**src/rtl/lc3b_types.sv**
```systemverilog
// Shared types for the LC-3b cache controller slice.
package lc3b_types;

    // Sequencer states of the cache controller.
    typedef enum logic [1:0] {
        CHECK     = 2'd0,
        WRITEBACK = 2'd1,
        ALLOCATE  = 2'd2
    } lc3b_cache_state_t;

    localparam int unsigned DEFAULT_CNT_WIDTH = 16;

endpackage

```
**src/rtl/cache_control_sat_counter.sv**
```systemverilog
// Saturating up-counter with synchronous clear; clear wins over inc.
module sat_counter #(
    parameter int unsigned width = 16
) (
    input  logic             clk,
    input  logic             clear,
    input  logic             inc,
    output logic [width-1:0] count
);

    // Count up on inc, hold at all-ones, clear to zero on request.
    always_ff @(posedge clk) begin
        if (clear) begin
            count <= '0;
        end else if (inc && (count != {width{1'b1}})) begin
            count <= count + 1'b1;
        end
    end

endmodule

```
**src/rtl/cache_control.sv**
```systemverilog
// Sequencing FSM for the 2-way, 8-set write-back cache datapath.
//
// state     | meaning
// ----------+--------------------------------------------------------
// CHECK     | tag compare; serve hits, pick victim on a miss
// WRITEBACK | write dirty victim line to memory, wait for mem_resp
// ALLOCATE  | read line from memory, fill victim way on mem_resp
module cache_control
    import lc3b_types::*;
#(
    parameter int unsigned CNT_WIDTH = DEFAULT_CNT_WIDTH
) (
    input  logic                 clk,
    input  logic                 reset,
    input  logic                 cache_read,
    input  logic                 cache_write,
    output logic                 cache_resp,
    input  logic                 way1_hit,
    input  logic                 way2_hit,
    input  logic                 LRU_out,
    input  logic                 dirty_1,
    input  logic                 dirty_2,
    output logic                 R_W,
    output logic                 load_data_1,
    output logic                 load_data_2,
    output logic                 load_dirty_1,
    output logic                 load_dirty_2,
    output logic                 dirty_bit,
    output logic                 load_LRU,
    output logic                 LRU_in,
    output logic                 mem_read,
    output logic                 mem_write,
    input  logic                 mem_resp,
    input  logic                 perf_clear,
    output logic [CNT_WIDTH-1:0] hit_count,
    output logic [CNT_WIDTH-1:0] miss_count,
    output logic [CNT_WIDTH-1:0] wb_count
);

    lc3b_cache_state_t state, state_next;
    logic miss_pending;

    logic req;
    logic hit;
    logic hit_w1;
    logic victim_dirty;
    logic in_check;
    logic miss_evt;
    logic hit_evt;
    logic wb_evt;
    logic cnt_clear;

    // Way 1 wins when both ways report a hit; a simultaneous read+write is a write.
    assign req          = cache_read | cache_write;
    assign hit          = way1_hit | way2_hit;
    assign hit_w1       = way1_hit;
    assign victim_dirty = LRU_out ? dirty_2 : dirty_1;
    assign in_check     = (state == CHECK);
    assign miss_evt     = in_check & req & ~hit;
    assign wb_evt       = miss_evt & victim_dirty;
    assign hit_evt      = in_check & req & hit & ~miss_pending;
    assign cnt_clear    = reset | perf_clear;

    // Strobes and next state; everything is held at zero while reset is high.
    always_comb begin
        state_next   = state;
        cache_resp   = 1'b0;
        R_W          = 1'b0;
        load_data_1  = 1'b0;
        load_data_2  = 1'b0;
        load_dirty_1 = 1'b0;
        load_dirty_2 = 1'b0;
        dirty_bit    = 1'b0;
        load_LRU     = 1'b0;
        LRU_in       = 1'b0;
        mem_read     = 1'b0;
        mem_write    = 1'b0;
        if (!reset) begin
            case (state)
                CHECK: begin
                    if (req) begin
                        if (hit) begin
                            cache_resp = 1'b1;
                            load_LRU   = 1'b1;
                            LRU_in     = hit_w1;
                            if (cache_write) begin
                                R_W          = 1'b1;
                                dirty_bit    = 1'b1;
                                load_data_1  = hit_w1;
                                load_dirty_1 = hit_w1;
                                load_data_2  = ~hit_w1;
                                load_dirty_2 = ~hit_w1;
                            end
                        end else begin
                            state_next = victim_dirty ? WRITEBACK : ALLOCATE;
                        end
                    end
                end
                WRITEBACK: begin
                    mem_write = 1'b1;
                    R_W       = 1'b1;
                    if (mem_resp) begin
                        state_next = ALLOCATE;
                    end
                end
                ALLOCATE: begin
                    mem_read = 1'b1;
                    if (mem_resp) begin
                        // LRU is not touched during the miss, so LRU_out still names the victim.
                        load_data_1  = ~LRU_out;
                        load_dirty_1 = ~LRU_out;
                        load_data_2  = LRU_out;
                        load_dirty_2 = LRU_out;
                        state_next   = CHECK;
                    end
                end
                default: state_next = CHECK;
            endcase
        end
    end

    // State register and the flag that keeps a missed request from also counting as a hit.
    always_ff @(posedge clk) begin
        if (reset) begin
            state        <= CHECK;
            miss_pending <= 1'b0;
        end else begin
            state <= state_next;
            if (miss_evt) begin
                miss_pending <= 1'b1;
            end else if (in_check && (cache_resp || !req)) begin
                miss_pending <= 1'b0;
            end
        end
    end

    sat_counter #(.width(CNT_WIDTH)) u_hit_cnt (
        .clk   (clk),
        .clear (cnt_clear),
        .inc   (hit_evt),
        .count (hit_count)
    );

    sat_counter #(.width(CNT_WIDTH)) u_miss_cnt (
        .clk   (clk),
        .clear (cnt_clear),
        .inc   (miss_evt),
        .count (miss_count)
    );

    sat_counter #(.width(CNT_WIDTH)) u_wb_cnt (
        .clk   (clk),
        .clear (cnt_clear),
        .inc   (wb_evt),
        .count (wb_count)
    );

endmodule
```
**config.mk**
```make
export PLATFORM = ihp-sg13g2
export DESIGN_NAME = cache_control
export DESIGN_NICKNAME = d
export VERILOG_FILES = /design/src/rtl/lc3b_types.sv /design/src/rtl/cache_control_sat_counter.sv /design/src/rtl/cache_control.sv
export SDC_FILE = /design/constraint.sdc
export NUM_CORES = 1
export LEC_CHECK = 0
export ABC_AREA = 1
export BUFFER_PORTS_ARGS = -buffer_cell sg13g2_buf_1
export CAP_MARGIN = 5
export CORE_MARGIN = 17
export CORE_UTILIZATION = 50
export DETAILED_ROUTE_END_ITERATION = 10
export PLACE_DENSITY_LB_ADDON = 0.1
export SLEW_MARGIN = 0
export SYNTH_ARGS = -nofsm -noshare
export SYNTH_HDL_FRONTEND = slang
export SYNTH_HIERARCHICAL = 1
export SYNTH_SLANG_ARGS = --single-unit
```
**constraint.sdc**
```tcl
create_clock -name clk -period 1.5 [get_ports clk]
set_clock_uncertainty 0.2 [all_clocks]
set_input_delay 0.225 -clock clk [delete_from_list [all_inputs] [get_ports clk]]
set_output_delay 0.225 -clock clk [all_outputs]
set_load 0.05 [all_outputs]
```
==> results of run 1 <==
[worst paths after layout]
check,cells after the start,slack (ns),to
worst max register to register,12,-0.21,u_wb_cnt/count[11]
worst min-delay path,2,0.04,miss_pending
worst min register to register,2,0.11,miss_pending
worst max-delay path,12,-0.21,u_wb_cnt/count[11]
[worst max-delay path, cell delays in order (launching register included)]
cell and delay [ns]:
dfrbpq_2 0.20, nand2_2 0.06, nor3_2 0.10, nand4_1 0.17, nor3_2 0.11, nand3_1 0.13
nor3_2 0.11, nand3_1 0.14, buf_1 0.10, nand2_2 0.05, buf_8 0.09, nand2_2 0.05
a21oi_2 0.07
[area by class of cell]
type                       count  area [um2]
inverter                      59         336
fill                         525        2720
timing repair buffer         203        1730
multi-input combinational    281        2820
tie                           51         370
sequential                    51        2520
clock buffer                  11         145
clock inverter                 5        27.2
[flip-flops by register name, indices dropped and copies added (netlist names)]
| register | cells |
|---|---|
| u_hit_cnt/count | 16 |
| state | 2 |
| miss_pending | 1 |
| u_miss_cnt/count | 16 |
| u_wb_cnt/count | 16 |
[timing repair]
action,in CTS,in global routing
gates cloned,0,0
pin swaps,13,30
endpoints found under the setup margin,52,57
setup buffers,35,14
gates resized for setup,60,59
[layer usage]
metal   routed length (um)  global-route usage, %  up-vias
Metal5                   0                      0        -
Metal4                 361                      0        0
Metal3                4540                   11.5       91
Metal2                6870                   22.3     1416
Metal1                   -                      -     1792
[cells in the final DEF, fill, tap and decap left out, drive strengths merged]
cell type  count
inv           64
nand2         94
nor2          40
nor2b          9
dfrbpq        51
xnor2         12
a21oi         46
nand3         41
nor3          22
nand4          5
nor4           4
tiehi         51
nand2b         8
buf          214
[power groups by stage]
stage          Clock (uW)  Combinational, uW  Sequential, uW
6_report              561                287            1860
5_1_grt               634                315            1850
4_1_cts               579                246            1850
3_5_place_dp            0                226            1880
3_3_place_gp            0                222            1880
2_1_floorplan           0                141            1900
[kinds of logic (layout without fill, tap and decap cells)]
kind of cell           count (synthesis)  in the layout  share of synthesized area, %
flip-flops                            51             51                          45.1
other                                  4             51                         0.524
AND/OR/NAND/NOR                      223            223                          34.1
AO/OA/AOI/OAI                         46             46                          7.53
buffers and inverters                 71            278                          9.65
XOR/XNOR                              12             12                          3.14
[metrics by stage]
stage               TNS, ns  power, uW  instance area, um2  cells
detailed placement    -6.55       2110                6950    604
CTS                   -6.23       2680                7640    654
finish                -7.20       2700                7960    661
global placement      -4.51       2100                6950    604
global route         -13.59       2800                7960    661
floorplan             -7.63       2040                5930    454
[cell usage after synthesis]
library cell  number  area share, %
nor4_1             4           0.79
nor2_2             2           0.39
inv_2              4           0.52
nand2b_1           8            1.3
buf_8              6            2.6
nand3_1           41            6.7
nor2_1            38            5.0
nor2b_1            9            1.5
a21oi_1           46            7.5
nand2_1           88             12
tiehi              4           0.52
nor3_2             9            2.7
dfrbpq_1          51             45
nor3_1            13            2.1
nand2_2            6            1.2
nand4_1            5           0.98
buf_1              3           0.39
xnor2_1           12            3.1
inv_1             55            5.4
buf_4              3           0.79
==> metrics.md, run 1 <==
| Metric | Value |
|---|---|
| Initial Util | `about 52%` |
| Setup Crit Path Kind | `reg2reg` |
| Drt total wl | `11,800 um` |
| Power Density | `340 mW/mm2` |
| GP Congestion | `about 0.49` |
| Cts hold-fix bufs | `0` |
| Top Ports | `70` |
| First drt pass iteration count | `4` |
| GRT overflow | `0` |
| Static leakage | `between 0.2 and 0.25 uW` |
| CTS clk-pin slew, worst paths | `0.05 ns` |
| Power Internal | `2200 uW` |
| Average wire per standard cell | `between 15 and 20 um` |
| Post-route ant nets | `0` |
| Slew Limit Fails | `0` |
| Share of layout cells above drive strength 1 | `between 20% and 30%` |
| Height of the die | `139 um` |
| Mapped Cells | `between 400 and 500` |
| Number of library cell types mapped by synthesis | `20` |
| Drt via density | `~5.0` |
| FMAX | `~0.58 GHz` |
| Final min period | `between 1.5 and 2 ns` |
| Via Count | `roughly 3.3k` |
| Global-route usage over all layers | `8.11%` |
| NumNets Final | `approximately 670` |
| Failing checks | `setup timing` |
| Setup WS pre-CTS | `-0.195 ns` |
| Clk sink count | `slightly above 50` |
| Worst hold path type | `in2reg` |
| Comb power frac | `10.6%` |
| Sequential power share | `about 70%` |
| WP data arrival | `between 1.5 and 2 ns` |
| Final setup fails | `between 40 and 50` |
| Syn avg cell area | `roughly 14 um2` |
| CP Capture Type | `flop` |
| Die area | `approximately 0.019 mm2` |
| # diodes | `0` |
| RSZ-0062 raised after global routing | `yes` |
| Worst vdd ir | `4.27 mV` |
| Reg2reg start | `u_wb_cnt/count[1]` |
| Area of the mapped netlist | `between 0.005 and 0.006 mm2` |
| Final Hold Vio Count | `0` |
| Chip width | `139 um` |
| CP required | `1.41 ns` |
| Status | `finished with violations` |
| Global-route wire length before repair | `approximately 18,000 um` |
| Largest net degree at the start of global routing | `9` |
| # Taps | `0` |
| Clock Latency Late Sink | `about 0.24 ns` |
| Crit path max fanout | `6` |
| PortBufs | `69` |
| Hold path start | `reset` |
| Worst Tran Pin Value | `approximately 0.25 ns` |
| H-tree levels | `3` |
| Final worst-path cycle share | `114%` |
| CTS tree | `done` |
| Yosys reg bits | `a little over 50` |
| DRC violations left | `0` |
| Critical path startpoint category | `flop` |
| Synth warn | `6` |
| Relative slew slack | `between 90% and 100%` |
| Pins over their fanout limit | `0` |
| Clock power frac | `between 20% and 30%` |
| Number of antenna violations at the first check in global routing | `0` |
| Root Driver | `buf_4` |
| Dpl hpwl | `a little under 9000 um` |
| Post-synthesis sequential area ratio | `45.1%` |
| Switch share | `around 19%` |
| Vias in the first global route | `between 3k and 4k` |
| Sw power | `503 uW` |
| First-iteration detailed-routing DRC count | `between 200 and 250` |
| CP Launch Point | `u_wb_cnt/count[1]` |
| Longest Clk Path Bufs | `2` |
| Worst setup margin | `-0.213 ns` |
| Row cnt | `27` |
| Max_cap viols | `0` |
| CTS Buf Count | `9` |
| Final core occ | `between 70% and 80%` |
| Core ar. | `between 0.01 and 0.015 mm2` |
| Area Growth Syn to Fin | `43.5%` |
| Hold_ws | `around 0.038 ns` |
No activity file was read; power rests on OpenSTA's default activity.
==> inputs of run 2 (changes only) <==
--- a/config.mk
+++ b/config.mk
@@ -10,7 +10,9 @@
 export CAP_MARGIN = 5
 export CORE_MARGIN = 17
 export CORE_UTILIZATION = 50
+export CTS_BUF_LIST = sg13g2_buf_8
 export DETAILED_ROUTE_END_ITERATION = 10
+export MAX_ROUTING_LAYER = Metal4
 export PLACE_DENSITY_LB_ADDON = 0.1
 export SLEW_MARGIN = 0
 export SYNTH_ARGS = -nofsm -noshare
==> run 2 against run 1 <==
Net effect:
- highest routed layer unchanged
- the flow still finishes with violations (setup timing)
- sequential power about the same
- global-route usage up 3.1 points
- hold slack improved by 0.051 ns
- largest power group unchanged
==> metrics.md, run 2 (synthesis results as in run 1) <==
| Metric | Value |
|---|---|
| Status | `finished with violations` |
| Row cnt | `27` |
| Area Growth Syn to Fin | `42.8%` |
| Buf/Inv on CP | `2` |
| Cell Count, Final, Fillers Out | `around 660` |
| Longest Clk Path Bufs | `2` |
| CTS tree | `done` |
| Fillers | `537` |
| Max_cap viols | `0` |
| Final setup fails | `48` |
| Worst path cell trace | `nand2_2 > nor3_2 > nand4_1 > nor3_2 > nand3_1 > nor3_2 > nand3_1 > buf_2 > nand2_2 > buf_8 > nand2_2 > a21oi_2` |
| Final min period | `about 1.7 ns` |
| Final instance area | `slightly below 0.008 mm2` |
| Via Count | `3,259` |
| WP data arrival | `between 1.5 and 2 ns` |
| Post-route ant nets | `0` |
| Clock power frac | `roughly 28%` |
| Comb power frac | `9.2%` |
| Core ar. | `approximately 0.011 mm2` |
| First-iteration detailed-routing DRC count | `about 220` |
| Height of the die | `around 140 um` |
| Initial Util | `between 50% and 60%` |
| # diodes | `0` |
| Crit path max fanout | `6` |
| Busiest grt layer | `Metal2` |
| Crit-path slowest cell | `dfrbpq_2` |
| Largest net degree at the start of global routing | `9` |
| H-tree levels | `3` |
| DRC violations left | `0` |
| Relative slew slack | `about nine tenths` |
| Root Driver | `buf_8` |
| Metal2 Track Usage GR | `22.2%` |
| Pins over their fanout limit | `0` |
| Top Ports | `70` |
| Final Hold Vio Count | `0` |
| GRT overflow | `0` |
| PortBufs | `about 70` |
| Worst Tran Pin Value | `approximately 0.25 ns` |
| Commonest non-fill, non-tap cell in the layout | `buf_1` |
| Share of layout cells above drive strength 1 | `between 20% and 30%` |
| CTS Buf Count | `9` |
| Worst path top cell family by delay | `simple AND/OR/NAND/NOR gates` |
| Worst hold path type | `in2reg` |
| CP Capture Type | `flop` |
| Global-route wire length before repair | `18,300 um` |
| CTS clk-pin slew, worst paths | `0.03 ns` |
| Final worst-path cycle share | `116%` |
| # Taps | `0` |
| Metal3 usage | `about 11%` |
| Critical Path Max Stage Delay | `between 0.15 and 0.2 ns` |
| Static leakage | `just over 0.2 uW` |
| Chip width | `139 um` |
| Worst vdd ir | `~5.0 mV` |
| Number of antenna violations at the first check in global routing | `0` |
| Cts hold-fix bufs | `0` |
| Clk sink count | `51` |
| Dpl hpwl | `between 8000 and 9000 um` |
| CP required | `1.35 ns` |
| NumNets Final | `~670` |
| First drt pass iteration count | `4` |
| Power Internal | `2400 uW` |
| Placed cell areas | `0.00695 mm2` |
| FMAX | `approximately 0.58 GHz` |
| Switch share | `between 10% and 20%` |
| Sequential power share | `a little under two thirds` |
| Die area | `about 0.019 mm2` |
| Metal4 GRT Util | `0%` |
| GP Congestion | `0.602` |
| Global-route usage over all layers | `approximately 11%` |
| Slew Limit Fails | `0` |
| Setup Crit Path Kind | `reg2reg` |
| Average wire per standard cell | `between 15 and 20 um` |
| RSZ-0062 raised after global routing | `yes` |
| Power Density | `approximately 370 mW/mm2` |
| Sw power | `537 uW` |
| Dpl cells | `604` |
| Drt via density | `4.95` |
| Clock Latency Late Sink | `0.18 ns` |
| Worst setup margin | `-0.235 ns` |
| Drt total wl | `around 12,000 um` |
| Largest regs | `u_hit_cnt/count (16), u_miss_cnt/count (16), u_wb_cnt/count (16)` |
| Commonest non-fill, non-tap cells in the layout | `buf_1, inv_1, nand2_1, tiehi, nand2_2` |
| Failing checks | `setup timing` |
| Critical path startpoint category | `flop` |
| Final core occ | `between 70% and 80%` |
| Vias in the first global route | `roughly 3.1k` |
## run 2: cell types whose count changed in the layout (fill, tap and decap cells not counted), sizes merged
cell | before | now
inv | 64 | 66
buf | 214 | 210
## run 2: metrics by stage
stage | setup WS (ns) | hold WS (ns) | setup TNS, ns | total power, uW
3_5_place_dp | -0.195 | 0.101 | -6.55 | 2110
4_1_cts | -0.205 | 0.0863 | -7.66 | 2930
3_3_place_gp | -0.175 | 0.0986 | -4.51 | 2100
6_report | -0.235 | 0.0894 | -8.62 | 2940
2_1_floorplan | -0.181 | 0.0771 | -7.63 | 2040
5_1_grt | -0.346 | 0.0979 | -14.68 | 3040
## run 2: path summary, 6_finish.rpt
path	slack, ns	to	startpoint	cells past startpoint
worst min register to register	0.11	miss_pending	miss_pending	2
worst max register to register	-0.23	u_wb_cnt/count[11]	u_wb_cnt/count[1]	12
worst min-delay path	0.09	miss_pending	reset	2
worst max-delay path	-0.23	u_wb_cnt/count[11]	u_wb_cnt/count[1]	12
## run 2: final cells by class
class                      count  area (um2)  share of cell area (%)
timing repair buffer         201        1620                    20.5
clock buffer                   9         212                    2.68
sequential                    51        2520                    31.8
tie                           51         370                    4.68
multi-input combinational    281        2820                    35.7
clock inverter                 7        38.1                   0.481
inverter                      59         332                    4.19
## run 2: layer usage
| metal | part of all wire, % | wire, um |
|---|---|---|
| Metal2 | 59 | 6970 |
| Metal3 | 38 | 4530 |
| Metal4 | 3.0 | 353 |
| Metal5 | 0 | 0 |
## run 2: power by group through the flow
stage          Combinational, uW  Clock (uW)  Sequential (uW)
6_report                     269         807             1860
5_1_grt                      295         883             1860
3_5_place_dp                 226           0             1880
3_3_place_gp                 222           0             1880
4_1_cts                      238         829             1860
2_1_floorplan                141           0             1900
## run 2: what timing repair did
item	in CTS	in global routing
pin swaps	19	35
setup buffers	32	14
setup endpoints to repair	48	52
gates resized for setup	56	54
hold endpoints to repair	0	0
==> inputs of run 3 (changes only) <==
--- a/config.mk
+++ b/config.mk
@@ -17,5 +17,4 @@
 export SLEW_MARGIN = 0
 export SYNTH_ARGS = -nofsm -noshare
 export SYNTH_HDL_FRONTEND = slang
-export SYNTH_HIERARCHICAL = 1
 export SYNTH_SLANG_ARGS = --single-unit
==> run 3 against run 2 <==
Net effect:
- the run still ends with setup timing unresolved
- global-route usage rose by 0.46 points
- flip-flop and latch count did not move
- via count fell by 2.3%
- critical path type unchanged
- largest cell class unchanged
==> metrics.md, run 3 <==
| Metric | Value |
|---|---|
| Crit-path slowest cell | `dfrbpq_2` |
| FMAX | `about 0.56 GHz` |
| Commonest non-fill, non-tap cells in the layout | `buf_1, tiehi, inv_1, dfrbpq_1, nand3_1` |
| Global-route usage over all layers | `11.7%` |
| Hold path start | `way2_hit` |
| Relative slew slack | `between 90% and 100%` |
| DRC violations left | `0` |
| Yosys reg bits | `51` |
| Power Density | `380 mW/mm2` |
| Mapped Cells | `362` |
| Largest regs | `u_hit_cnt.count (16), u_miss_cnt.count (16), u_wb_cnt.count (16)` |
| Drt via density | `approximately 5` |
| Clk sink count | `51` |
| Initial Util | `~52%` |
| Status | `finished with violations` |
| Worst vdd ir | `about 4.6 mV` |
| Number of antenna violations at the first check in global routing | `0` |
| Critical path startpoint category | `flop` |
| Global-route wire length before repair | `around 18,000 um` |
| Worst path top cell family by delay | `buffers and inverters` |
| Vias in the first global route | `about 3k` |
| H-tree levels | `3` |
| NumNets Final | `about 640` |
| Reg2reg start | `u_hit_cnt.count[1]` |
| Sequential power share | `approximately 62%` |
| Worst path cell trace | `nand2_2 > nor2_2 > nand2_2 > nor2b_2 > nand2_2 > nor2b_2 > nand2_2 > buf_1 > buf_1 > buf_1 > buf_1 > buf_1 > buf_1 > buf_2 > buf_2 > buf_1 > buf_1 > nor2_1 > nor2_1 > nor2_1` |
| Yosys top cell area share | `approximately 48%` |
| CTS tree | `done` |
| Post-route ant nets | `0` |
| Final setup fails | `slightly above 40` |
| Static leakage | `0.174 uW` |
| CP required | `around 1.4 ns` |
| Clock Latency Late Sink | `0.18 ns` |
| Worst Tran Pin Value | `0.231 ns` |
| Drt total wl | `between 10,000 and 15,000 um` |
| Sw power | `565 uW` |
| RSZ-0062 raised after global routing | `yes` |
| Synth Flop Type | `dfrbpq_1` |
| Row cnt | `26` |
| CTS Buf Count | `9` |
| CP Capture Type | `flop` |
| Final core occ | `79.0%` |
| Cell mode on critical path | `buf_1` |
| Root Driver | `buf_8` |
| Setup Crit Path Kind | `reg2reg` |
| Hold Path Depth | `4` |
| Comb power frac | `10.5%` |
| Pins over their fanout limit | `0` |
| # diodes | `0` |
| Worst setup margin | `-0.296 ns` |
| Worst hold path type | `in2reg` |
| Commonest non-fill, non-tap cell in the layout | `buf_1` |
| Hold_ws | `between 0.09 and 0.1 ns` |
| WP data arrival | `between 1.5 and 2 ns` |
| Area of the mapped netlist | `about 0.0052 mm2` |
| Logic depth of the worst path, buffers included | `20` |
| Largest net degree at the start of global routing | `9` |
| Final min period | `about 1.8 ns` |
| # Taps | `0` |
| Core ar. | `between 0.01 and 0.015 mm2` |
| Synth warn | `1` |
| First-iteration detailed-routing DRC count | `183` |
| Overall Power | `roughly 3000 uW` |
| Post-synthesis sequential area ratio | `between 40% and 50%` |
| Top Ports | `70` |
| Longest Clk Path Bufs | `2` |
| Chip width | `~140 um` |
| Capture point of the worst reg-to-reg path | `u_hit_cnt.count[8]` |
| Switch share | `approximately a fifth` |
| Area Growth Syn to Fin | `51.5%` |
| PortBufs | `roughly 70` |
| Via Count | `3,185` |
| Share of layout cells above drive strength 1 | `24.8%` |
| CTS clk-pin slew, worst paths | `~0.03 ns` |
| Crit path max fanout | `2` |
| Syn avg cell area | `roughly 14 um2` |
| Average wire per standard cell | `approximately 19 um` |
| Count leader, synth | `nor2_1` |
| Final worst-path cycle share | `120%` |
| Cts hold-fix bufs | `0` |
| Area leader, netlist | `dfrbpq_1` |
| GRT overflow | `0` |
| Die area | `roughly 0.019 mm2` |
| Buf/Inv on CP | `10` |
| Failing checks | `setup timing` |
| Top cells by area, synth | `dfrbpq_1, nor2_1, nand2_1` |
| Height of the die | `around 140 um` |
| First drt pass iteration count | `4` |
| Reg2reg path depth | `20` |
| GP Congestion | `between 0.5 and 0.6` |
| Number of library cell types mapped by synthesis | `29` |
| Dpl hpwl | `roughly 8300 um` |
| Slew Limit Fails | `0` |
| Power Internal | `2440 uW` |
| Max_cap viols | `0` |
| Synth cell count leaders | `nor2_1, dfrbpq_1, nand2_1` |
| Clock power frac | `27.1%` |
| Hold Crit Endpoint | `miss_pending` |
| Critical Path Max Stage Delay | `between 0.15 and 0.2 ns` |
| R2r setup slk | `-0.30 ns` |
| Final Hold Vio Count | `0` |
[run 3: cell types whose count changed after synthesis, sizes merged, moves of 5 or more]
cell / previous run / this run
xnor2: 12 / 17
nand2: 94 / 58
nor2: 40 / 60
o21ai: 0 / 10
a21oi: 46 / 25
nand3: 41 / 32
inv: 59 / 40
[run 3: logic make-up (layout without fill, tap and decap cells)]
family | Yosys count | in the layout | share of synthesized area [%]
compound gates | 40 | 40 | 7.34
xor+xnor | 19 | 19 | 5.29
buf+inv | 54 | 278 | 7.21
flops | 51 | 51 | 47.9
mux | 1 | 1 | 0.348
other cells | 1 | 51 | 0.139
simple gates | 196 | 196 | 31.7
[run 3: worst reg2reg max path: cells and delay by family, from the launching register on]
kind	cells	stage delay (ns)
buffers and inverters	10	0.66
flip-flops	1	0.19
AND/OR/NAND/NOR	10	0.62
[run 3: layer usage]
metal | vias up | GRT usage (%) | wire [um]
Metal1 | 1703 | - | -
Metal2 | 1410 | 21.8 | 6880
Metal3 | 72 | 12.8 | 4770
Metal4 | 0 | 0 | 399
Metal5 | - | - | 0
[run 3: stage by stage]
step           area, um2  worst slack (ns)  setup TNS [ns]  instances
5_1_grt             7900            -0.433          -14.10        636
6_report            7900            -0.296           -7.07        636
4_1_cts             7300            -0.236           -5.83        593
3_3_place_gp        6770            -0.235           -4.20        552
2_1_floorplan       5780            -0.430          -13.75        412
3_5_place_dp        6770            -0.273           -6.10        552
[run 3: worst max path at each step]
stage | from | endpoint | slack, ns
final | u_hit_cnt.count[1] | u_hit_cnt.count[8] | -0.30
after global placement | u_wb_cnt.count[1] | u_wb_cnt.count[8] | -0.23
after detailed placement | u_wb_cnt.count[1] | u_wb_cnt.count[12] | -0.27
after global routing | u_hit_cnt.count[1] | u_hit_cnt.count[0] | -0.43
after floorplan | u_wb_cnt.count[1] | u_wb_cnt.count[9] | -0.43
after CTS | u_wb_cnt.count[1] | u_wb_cnt.count[13] | -0.24
[run 3: timing repair]
action	in CTS	in global routing
pin swaps	15	16
setup buffers	25	46
resized for setup	21	67
endpoints found under the setup margin	39	54
[run 3: cell type report]
cell class / count / area [um2]
Multi-Input combinational cell: 256 / 2670
Sequential cell: 51 / 2520
Fill cell: 455 / 2100
Timing Repair Buffer: 222 / 1840
Tie cell: 51 / 370
Inverter: 40 / 247
Clock buffer: 9 / 212
Clock inverter: 7 / 38.1
[run 3: power groups by stage]
stage / Clock, uW / Sequential (uW) / Combinational, uW
3_3_place_gp: 0 / 1890 / 240
3_5_place_dp: 0 / 1890 / 244
2_1_floorplan: 0 / 1910 / 153
6_report: 813 / 1870 / 316
4_1_cts: 830 / 1870 / 257
5_1_grt: 883 / 1870 / 345
